<file path="config.mk">
export PLATFORM = asap7
export DESIGN_NAME = ula_resultado_bcd
export DESIGN_NICKNAME = d
export VERILOG_FILES = /design/src/rtl/ula_resultado_bcd.sv
export SDC_FILE = /design/constraint.sdc
export NUM_CORES = 1
export LEC_CHECK = 0
export BUFFER_PORTS_ARGS = -buffer_cell BUFx2_ASAP7_75t_R
export CORE_MARGIN = 1.5
export CORE_UTILIZATION = 30
export CORNER = BC
export DETAILED_ROUTE_END_ITERATION = 12
export PLACE_DENSITY_LB_ADDON = 0.2
export SYNTH_ARGS = -nofsm -noshare
export SYNTH_HDL_FRONTEND = slang
export SYNTH_SLANG_ARGS = --single-unit
</file>
<file path="constraint.sdc">
# times in ps, capacitances in fF
create_clock -name clock -period 200 [get_ports clock]
set_clock_uncertainty 10 [all_clocks]
set_input_delay 30 -clock clock [delete_from_list [all_inputs] [get_ports clock]]
set_output_delay 30 -clock clock [all_outputs]
set_load 3 [all_outputs]
</file>
<file path="src/rtl/ula_resultado_bcd.sv">
// ULA result stage: captures one ALU result and converts it to packed BCD
// with a bit-serial shift-add-3 engine, holding the digits for the display.
module ula_resultado_bcd #(
  parameter int         DATA_W = 8,
  parameter int         NDIG   = 3,
  parameter logic [2:0] SUB_OP = 3'b001
) (
  input  logic                clock,
  input  logic                reset,
  input  logic                start,
  input  logic [DATA_W-1:0]   resultado,
  input  logic                carry,
  input  logic [2:0]          opcode,
  output logic                ready,
  output logic                busy,
  output logic                done,
  output logic [4*NDIG-1:0]   bcd,
  output logic                negativo,
  output logic                carry_q
);

  localparam int SR_W  = 4*NDIG + DATA_W;
  localparam int CNT_W = $clog2(DATA_W + 1);

  typedef enum logic [1:0] {
    IDLE,
    SHIFT,
    DONE
  } state_t;

  state_t            state;
  state_t            state_nxt;
  logic [SR_W-1:0]   sreg;
  logic [SR_W-1:0]   sreg_adj;
  logic [SR_W-1:0]   sreg_step;
  logic [CNT_W-1:0]  count;
  logic              neg_q;
  logic              cy_q;
  logic              neg_in;
  logic [DATA_W-1:0] mag;
  logic              accept;
  logic              last_shift;

  assign accept     = (state == IDLE) && start;
  assign last_shift = (state == SHIFT) &&
                      (count == CNT_W'(DATA_W - 1));

  // Subtraction results with the MSB set are shown as a negative magnitude
  always_comb begin
    neg_in = (opcode == SUB_OP) && resultado[DATA_W-1];
    mag    = resultado;
    if (neg_in)
      mag = ~resultado + DATA_W'(1);
  end

  // Digits only, never the binary tail; no carry crosses a digit boundary
  always_comb begin
    sreg_adj = sreg;
    for (int d = 0; d < NDIG; d++) begin
      if (sreg[DATA_W+4*d +: 4] >= 4'd5)
        sreg_adj[DATA_W+4*d +: 4] = sreg[DATA_W+4*d +: 4] + 4'd3;
    end
    sreg_step = sreg_adj << 1;
  end

  always_ff @(posedge clock or posedge reset) begin
    if (reset)
      state <= IDLE;
    else
      state <= state_nxt;
  end

  always_comb begin
    state_nxt = state;
    unique case (state)
      IDLE:    if (start)      state_nxt = SHIFT;
      SHIFT:   if (last_shift) state_nxt = DONE;
      DONE:                    state_nxt = IDLE;
      default:                 state_nxt = IDLE;
    endcase
  end

  always_comb begin
    ready = 1'b0;
    busy  = 1'b0;
    done  = 1'b0;
    unique case (state)
      IDLE:  ready = 1'b1;
      SHIFT: busy  = 1'b1;
      DONE: begin
        busy = 1'b1;
        done = 1'b1;
      end
      default: ready = 1'b0;
    endcase
  end

  // Held outputs move only when a conversion finishes
  always_ff @(posedge clock or posedge reset) begin
    if (reset) begin
      sreg     <= '0;
      count    <= '0;
      neg_q    <= 1'b0;
      cy_q     <= 1'b0;
      bcd      <= '0;
      negativo <= 1'b0;
      carry_q  <= 1'b0;
    end else if (accept) begin
      sreg  <= {{(4*NDIG){1'b0}}, mag};
      count <= '0;
      neg_q <= neg_in;
      cy_q  <= carry;
    end else if (state == SHIFT) begin
      sreg  <= sreg_step;
      count <= count + CNT_W'(1);
      if (last_shift) begin
        bcd      <= sreg_step[SR_W-1:DATA_W];
        negativo <= neg_q;
        carry_q  <= cy_q;
      end
    end
  end

endmodule

</file>
==> impl_metrics.yaml, run 1 <==
setup_path:
  cp_slowest_cell: "DFFASRHQNx1"
  worstRegToRegCells: 7
  cp-start-kind: "register"
  cp.arrival_ps: 157
  path_common_cell: "BUFx6f"
  critical_path.cell_chain: "BUFx6f -> AND2x2 -> OR2x2 -> BUFx6f"
  crit_fanout: 2
  path_buf_inv: 2
  regToRegEndpoint: "sreg[6]$_DFFE_PP0P_"
  endpoint_kind: "output port"
  regToRegStartpoint: "state[1]$_DFFE_PP0P_"
  setup.worst_path.class: "register to output port"
  cp_data_required_time_ps: 160
  r2r_slack_ps: 4
  slowest_delay_ps: 50
  critPathTopFamily: "flip-flops"
power:
  p_leak_uw: 0.02134
  irDropWorstVdd_mv: 12.44
  powerDensity_mw_per_mm2: 45220
die:
  ios: 32
  die-area_um2: 190.4
  core_area_um2: 113.2
  initial_core_util_pct: 30.92
  row_count: 39
  dieWidth_um: 13.80
  chipHeight_um: 13.80
layout:
  finalInstanceArea_um2: 43.20
  drive_gt1_share_pct: 34.85
  diodes: 0
  final_nets: 344
  fill_cells: 561
  area_delta_synth_final_pct: 23.46
synth:
  synth_cell_types: 32
  ys.warnings.count: 1
  seq_area_frac_synth_pct: 45.50
  syn_area_per_cell_um2: 0.1464
  yosys.area.top_type: "DFFASRHQNx1"
  synthTopCellsByArea: "DFFASRHQNx1 (45%), OA21x2 (6.4%), AO21x1 (5.5%), OAI22x1 (5.4%), INVx1 (3.6%)"
  syn_area_um2: 34.99
  synth_seq_cells: 42
  synth_top_area_share_pct: 45.50
  syn-instance-count: 239
route:
  drtAntennaViolNets: 0
  routed_via_density: 5.971
  drt-initial-drc-count: 33
  dr.pass1.iters: 4
  post_drt_wl_per_cell_um: 1.691
  wirelength_um: 690
  via_count: 2436
  drc: 0
hold_path:
  holdPathStages: 3
  hold_path.class: "primary input to register"
  whs_endpoint: "sreg[2]$_DFFE_PP0P_"
  hp-start: "resultado[2]"
timing:
  setup_viol: 0
  finalMaxSlewViolations: 0
  worst_pin_slew_ps: 101.1
  period_share_pct: 98.50
  max_freq_ghz: 5.076
  rsz0062_at_grt: "true"
  max-slew-margin-rel_pct: 68.42
  period_needed_ps: 197.0
  hold_violations: 0
  whs_ps: 0.9981
placed_design:
  gp_congestion: 0.5232
  portBuffers: 31
  dpl_cell_area_um2: 41.42
  hpwl_um: 502.6
run_status:
  status: "finished, final reports clean"
clock_network:
  cts_tree: "built"
  cts_sinks: 42
  clkLatencyLatePin_ps: 42
  clkTransAtPathRegs_ps: 19
  h-tree-depth: 2
  cts_buffer_depth: 2
  cts_root_buffer: "BUFx4"
  cts_inserted_buffers: 5
flow_run:
  drv_cap: 0
grt:
  grt_pass1_vias: 2246
  grt_pass1_wl_um: 1116
  track_usage_pct: 4.418
  grt_remaining_overflow: 0
  grt_max_degree: 43
[power by group]
part	leakage, µW	total (µW)	internal, µW	switching [µW]
clock network	0.000516	181	75.6	106
registers	0.00481	674	517	157
logic	0.0160	1100	571	528
[cell families after synthesis]
family	share of synthesized area (%)
XOR/XNOR	3.208
buffers and inverters	7.708
other	0.1250
AND/OR/NAND/NOR	17.46
flip-flops	45.50
AO/OA/AOI/OAI	26.00
[Yosys cell counts]
| master | count |
|---|---|
| AOI21x1 | 10 |
| OR4x2 | 1 |
| BUFx4f | 1 |
| DFFASRHQNx1 | 42 |
| AOI211x1 | 1 |
| OA211x2 | 3 |
| OA21x2 | 22 |
| AO21x1 | 22 |
| OR3x1 | 7 |
| INVx1 | 29 |
| AOI221x1 | 1 |
| AO32x1 | 3 |
| XOR2x2 | 3 |
| NOR2x1 | 11 |
| AND2x4 | 4 |
| OR2x2 | 3 |
| TIEHIx1 | 1 |
| OAI22x1 | 13 |
| OR5x1 | 1 |
| BUFx3 | 5 |
| BUFx12f | 1 |
| AND4x1 | 7 |
| AO21x2 | 2 |
| NAND2x1 | 13 |
| BUFx2 | 3 |
| OR4x1 | 2 |
| AND2x2 | 8 |
| INVx5 | 1 |
| BUFx6f | 2 |
| OAI21x1 | 5 |
| XNOR2x2 | 4 |
| AND3x1 | 8 |
[layout by cell type (no fill, tap or decap), types with 4 or more instances in the layout]
cell         synthesis  final
AND2x2               8      7
AND2x4               4      5
AND3x1               8      8
AND4x1               7      7
AO21x1              22     22
AOI21x1             10     10
BUFx2                3     33
BUFx3                5     16
BUFx4                0      5
BUFx6f               2      6
DFFASRHQNx1         42     42
INVx1               29     27
NAND2x1             13     13
NOR2x1              11     11
OA21x2              22     22
OAI21x1              5      5
OAI22x1             13     13
OR3x1                7      7
TIEHIx1              1     42
XNOR2x2              4      4
[metal layers]
metal / track usage, % / part of all wire, % / routed length, µm
M7: 0 / 0 / 0
M6: 0 / 0 / 0
M5: 1.321 / 2.3 / 16
M4: 1.164 / 7.4 / 51
M3: 8.387 / 47 / 326
M2: 10.76 / 43 / 295
[what timing repair did]
item                                    CTS  global route
endpoints found under the setup margin    2             2
pin swaps                                 1             0
hold endpoints to repair                  2             0
setup buffers                             4             2
hold buffers                              2             0
gates resized for setup                   2             7
[metrics by stage]
step	utilization, %	total power, µW	instances	setup slack, ps	setup TNS, ps
floorplan	-	1553	280	11.81	0
global placement	36.61	1731	392	10.06	0
detailed placement	36.61	1735	392	8.784	0
CTS	37.86	1943	406	-0.2922	-0.2922
global route	38.18	2031	408	-1.349	-1.349
finish	38.18	1954	408	2.993	0
[sequential cells by signal, indices dropped and copies added, names as in the netlist]
signal / flops
sreg: 20
carry_q: 1
cy_q: 1
negativo: 1
count: 4
neg_q: 1
bcd: 12
state: 2
[layout make-up]
class                           instances  area, µm²  area share, %
Clock buffer                            7     0.6561          1.519
Clock inverter                          1    0.07290         0.1687
Inverter                               30      1.400          3.240
Multi-Input combinational cell        154      16.39          37.93
Sequential cell                        42      15.92          36.85
Tap cell                               78      2.274          5.265
Tie cell                               42      1.837          4.252
Timing Repair Buffer                   54      4.651          10.77
[worst min-delay path, cell delays in order]
cell     delay [ps]
BUFx2            13
XNOR2x2          17
AOI21x1           6
[how the worst max path moves through the flow]
| stage | from | endpoint | slack, ps | cells past startpoint |
|---|---|---|---|---|
| after CTS | state[1]$_DFFE_PP0P_ | busy | -0.3 | 4 |
| after floorplan | count[0]$_DFFE_PP0P_ | bcd[0]$_DFFE_PP0P_ | 12 | 6 |
| after global routing | state[1]$_DFFE_PP0P_ | busy | -1 | 4 |
| after detailed placement | count[1]$_DFFE_PP0P_ | bcd[9]$_DFFE_PP0P_ | 9 | 5 |
| after global placement | count[1]$_DFFE_PP0P_ | bcd[9]$_DFFE_PP0P_ | 10 | 5 |
| final | state[0]$_DFFE_PP0P_ | busy | 3 | 4 |
Note: power is estimated with default switching activity, not from simulation.
==> run 2, diff against run 1 <==
--- a/config.mk
+++ b/config.mk
@@ -6,6 +6,8 @@
 export NUM_CORES = 1
 export LEC_CHECK = 0
 export BUFFER_PORTS_ARGS = -buffer_cell BUFx2_ASAP7_75t_R
+export CELL_PAD_IN_SITES_DETAIL_PLACEMENT = 1
+export CELL_PAD_IN_SITES_GLOBAL_PLACEMENT = 2
 export CORE_MARGIN = 1.5
 export CORE_UTILIZATION = 30
 export CORNER = BC
==> impl_metrics.yaml, run 2 (same netlist as run 1, synthesis figures left out) <==
placed_design:
  portBuffers: 31
  gp_congestion: 0.4973
  hpwl_um: 525.5
  place_inst: 392
route:
  drc: 0
  routed_via_density: 5.907
  dr.pass1.iters: 2
  post_drt_wl_per_cell_um: 1.743
  drtAntennaViolNets: 0
  via_count: 2410
  wirelength_um: 711
  drt-initial-drc-count: 50
grt:
  grt_remaining_overflow: 0
  grt_pass1_vias: 2346
  grt_max_degree: 43
  grt_pass1_wl_um: 1190
  track_usage_pct: 4.706
layout:
  top_regs: "sreg (20), bcd (12), count (4)"
  diodes: 0
  largest_reg_flops: 20
  max_flop_register: "sreg"
  final_nets: 344
  final_cell_mix: "DFFASRHQNx1 (42), TIEHIx1 (42), BUFx2 (34)"
  utilization_pct: 38.19
  drive_gt1_share_pct: 34.85
  final_cells: 408
  area_delta_synth_final_pct: 23.50
setup_path:
  cp.arrival_ps: 158
  critical_path.cell_chain: "BUFx6f -> AND2x4 -> OR2x2 -> BUFx6f"
  cp_slowest_cell: "DFFASRHQNx1"
  cp_data_required_time_ps: 160
  setup.worst_path.class: "register to output port"
  crit_fanout: 3
  slowest_delay_ps: 53
  endpoint_kind: "output port"
  cp-start-kind: "register"
  path_common_cell: "BUFx6f"
clock_network:
  cts_tree: "built"
  cts_root_buffer: "BUFx4"
  h-tree-depth: 2
  clkLatencyLatePin_ps: 42
  cts_sinks: 42
  clkTransAtPathRegs_ps: 18
  cts_inserted_buffers: 5
  cts_buffer_depth: 2
timing:
  hold_violations: 0
  period_share_pct: 98.95
  worst_pin_slew_ps: 93.37
  setup_viol: 0
  period_needed_ps: 197.9
  rsz0062_at_grt: "true"
  finalMaxSlewViolations: 0
  max_freq_ghz: 5.053
  max-slew-margin-rel_pct: 70.82
die:
  row_count: 39
  chipHeight_um: 13.80
  ios: 32
  dieWidth_um: 13.80
  die-area_um2: 190.4
  core_area_um2: 113.2
  initial_core_util_pct: 30.92
power:
  powerDensity_mw_per_mm2: 45030
  p_leak_uw: 0.02142
  irDropWorstVdd_mv: 10.76
run_status:
  status: "finished, final reports clean"
flow_run:
  drv_cap: 0
hold_path:
  hold_path.class: "primary input to register"
-- run 2: cell count changes in the layout (fill, tap and decap cells not counted) --
cell / previous run / this run
BUFx2: 33 / 34
AND2x2: 7 / 6
AND2x4: 5 / 6
BUFx4f: 1 / 0
-- run 2: metal layers --
metal  up-vias  routed length, µm  part of all wire, %  track usage [%]
M7           -                  0                    0                0
M6           0                  0                    0                0
M5           0                 17                  2.4            1.321
M4          19                 35                  4.9            1.307
M3          67                369                   52            10.12
M2        1368                288                   41            10.07
M1         956                  -                    -                -
-- run 2: final timing paths --
path / startpoint / to / slack (ps) / depth (start not counted)
max: state[0]$_DFFE_PP0P_ / busy / 2 / 4
min: resultado[1] / sreg[1]$_DFFE_PP0P_ / 1 / 3
max reg2reg: state[0]$_DFFE_PP0P_ / sreg[6]$_DFFE_PP0P_ / 6 / 7
min reg2reg: bcd[7]$_DFFE_PP0P_ / bcd[7]$_DFFE_PP0P_ / 29 / 1
max in group asynchronous: reset / sreg[2]$_DFFE_PP0P_ / 153 / 3
min in group asynchronous: reset / sreg[17]$_DFFE_PP0P_ / 5 / 3
-- run 2: power breakdown --
| group | total, µW | internal [µW] | switching, µW |
|---|---|---|---|
| Clock | 181 | 75.5 | 105 |
| Sequential | 668 | 517 | 151 |
| Combinational | 1100 | 563 | 533 |
-- run 2: area by class of cell --
type | instances | area (µm²)
fill | 686 | 69.94
multi-input combinational | 154 | 16.45
sequential | 42 | 15.92
timing repair buffer | 54 | 4.607
tap | 78 | 2.274
tie | 42 | 1.837
inverter | 30 | 1.400
clock buffer | 7 | 0.6561
clock inverter | 1 | 0.07290
-- run 2: worst max-delay path: cells and delay by family, from the launching register on --
family | cells | cell delay [ps]
simple gates | 2 | 30
flops | 1 | 53
buf+inv | 2 | 32
-- run 2: per-stage QoR --
stage          hold slack [ps]  TNS, ps  instance area (µm²)  setup WS [ps]  power [µW]
2_1_floorplan            24.88        0                36.79          11.81        1553
3_3_place_gp             29.51        0                41.36          13.02        1736
3_5_place_dp             29.61        0                41.36          10.99        1737
4_1_cts                 0.5830        0                43.07         0.5262        1956
5_1_grt                 0.2447   -3.227                43.22         -3.227        2027
6_report                 1.122        0                43.22          2.096        1946
-- run 2: what timing repair did --
action,CTS,global route
setup endpoints to repair,1,9
hold endpoints to repair,3,0
resized for setup,10,5
pin swaps,1,2
setup buffers,6,0
hold buffers,3,0
==> run 3, diff against run 2 <==
--- a/config.mk
+++ b/config.mk
@@ -12,7 +12,10 @@
 export CORE_UTILIZATION = 30
 export CORNER = BC
 export DETAILED_ROUTE_END_ITERATION = 12
+export GPL_TIMING_DRIVEN = 0
 export PLACE_DENSITY_LB_ADDON = 0.2
+export REMOVE_ABC_BUFFERS = 1
+export SKIP_CTS_REPAIR_TIMING = 1
 export SYNTH_ARGS = -nofsm -noshare
 export SYNTH_HDL_FRONTEND = slang
 export SYNTH_SLANG_ARGS = --single-unit
==> impl_metrics.yaml, run 3 (same netlist as run 1, synthesis figures left out) <==
route:
  drc: 0
  post_drt_wl_per_cell_um: 1.777
  drt-initial-drc-count: 53
  routed_via_density: 6.040
  drtAntennaViolNets: 0
  wirelength_um: 750
  via_count: 2549
  dr.pass1.iters: 2
timing:
  period_needed_ps: 213.4
  finalMaxSlewViolations: 0
  max_freq_ghz: 4.686
  max-slew-margin-rel_pct: 15.83
  setup_viol: 11
  period_share_pct: 106.7
  hold_violations: 0
  worst_pin_slew_ps: 269.3
  layout_setup_ws_ps: -13.39
  rsz0062_at_grt: "true"
clock_network:
  clkTransAtPathRegs_ps: 18
  cts_tree: "built"
  h-tree-depth: 2
  cts_sinks: 42
  cts_buffer_depth: 2
  clkLatencyLatePin_ps: 43
  cts_root_buffer: "BUFx4"
  cts_inserted_buffers: 5
layout:
  largest_reg_flops: 20
  max_flop_register: "sreg"
  drive_gt1_share_pct: 38.08
  finalInstanceArea_um2: 44.47
  area_delta_synth_final_pct: 27.08
  final_cell_mix: "DFFASRHQNx1 (42), TIEHIx1 (42), BUFx2 (34)"
  final_cells: 422
  utilization_pct: 39.30
  top_regs: "sreg (20), bcd (12), count (4)"
  fill_cells: 718
  diodes: 0
  final_nets: 358
setup_path:
  cp.arrival_ps: 173
  regToRegEndpoint: "bcd[7]$_DFFE_PP0P_"
  cp-start-kind: "register"
  critPathTopFamily: "flip-flops"
  crit_fanout: 6
  cp_data_required_time_ps: 160
  slowest_delay_ps: 59
  worstRegToRegCells: 5
  critical_path.cell_chain: "BUFx3 -> AND2x4 -> OR2x2 -> BUFx6f"
  path_buf_inv: 2
  cp_slowest_cell: "DFFASRHQNx1"
  regToRegStartpoint: "state[1]$_DFFE_PP0P_"
  r2r_slack_ps: -7
  setup.worst_path.class: "register to output port"
  endpoint_kind: "output port"
grt:
  grt_pass1_wl_um: 1154
  grt_pass1_vias: 2288
  grt_remaining_overflow: 0
  track_usage_pct: 4.603
  grt_max_degree: 43
placed_design:
  place_inst: 377
  portBuffers: 31
  dpl_cell_area_um2: 39.99
  detailedPlace.worstSlack_ps: -75.62
  gp_congestion: 0.4926
  hpwl_um: 480.7
die:
  chipHeight_um: 13.80
  initial_core_util_pct: 30.92
  ios: 32
  row_count: 39
  core_area_um2: 113.2
  dieWidth_um: 13.80
  die-area_um2: 190.4
power:
  p_sw_uw: 811.3
  power_frac_seq_pct: 33.3
  p_leak_uw: 0.02276
  irDropWorstVdd_mv: 11.17
  powerDensity_mw_per_mm2: 45640
  p_comb_share_pct: 57.8
  clock_power_share_pct: 8.9
  p_sw_share_pct: 39.97
  p_int_uw: 1218
hold_path:
  hold_path.class: "primary input to register"
  hp-start: "resultado[2]"
  whs_endpoint: "sreg[2]$_DFFE_PP0P_"
  holdPathStages: 3
flow_run:
  drv_cap: 0
run_status:
  status: "finished, violations left"
  violations: "setup timing"
run 3: changes by cell type in the layout (fill, tap and decap cells not counted), moves of 2 or more:
cell,delta
INVx2,-2
BUFx4f,+2
AO21x2,+2
BUFx3,+13
BUFx6f,-2
run 3: layer usage:
| metal | wire length [µm] | share of wire [%] | vias up | global-route usage, % |
|---|---|---|---|---|
| M3 | 380 | 51 | 84 | 9.168 |
| M6 | 0 | 0 | 0 | 0 |
| M7 | 0 | 0 | - | 0 |
| M1 | - | - | 986 | - |
| M2 | 310 | 41 | 1459 | 10.21 |
| M5 | 21 | 2.8 | 0 | 1.551 |
| M4 | 37 | 4.9 | 20 | 1.572 |
run 3: through the flow:
stage	TNS (ps)	hold WS [ps]	total power, µW
after detailed placement	-1852	29.77	1682
after global placement	-1855	29.26	1677
after global routing	-130.2	0.02549	2117
final	-53.18	0.8964	2030
after floorplan	-784.6	24.88	1503
after CTS	-2060	-11.48	1865
run 3: tightest hold or removal path: stages:
cell	delay, ps
BUFx2	13
XNOR2x2	17
AOI21x1	6
run 3: cell type report:
class,count,area (µm²),area share (%)
flip-flops and latches,42,15.92,35.80
well taps,78,2.274,5.115
multi-input cells,155,16.58,37.28
repair buffers,67,5.686,12.79
inverters,30,1.443,3.246
tie cells,42,1.837,4.131
clock inverters,1,0.07290,0.1639
clock buffers,7,0.6561,1.475
run 3: power groups by stage:
| stage | logic [µW] | registers (µW) | clock network, µW |
|---|---|---|---|
| finish | 1170 | 676 | 180 |
| global route | 1230 | 690 | 195 |
| CTS | 977 | 700 | 187 |
| detailed placement | 973 | 709 | 0 |
| global placement | 969 | 707 | 0 |
| floorplan | 816 | 687 | 0 |
run 3: worst max-delay path by stage:
stage | startpoint | to | slack (ps) | depth (start not counted)
floorplan | state[1]$_DFFE_PP0P_ | sreg[6]$_DFFE_PP0P_ | -43 | 4
global placement | state[1]$_DFFE_PP0P_ | sreg[6]$_DFFE_PP0P_ | -76 | 4
detailed placement | state[1]$_DFFE_PP0P_ | sreg[6]$_DFFE_PP0P_ | -76 | 4
CTS | state[0]$_DFFE_PP0P_ | busy | -81 | 4
global route | state[1]$_DFFE_PP0P_ | busy | -19 | 4
finish | state[1]$_DFFE_PP0P_ | busy | -13 | 4
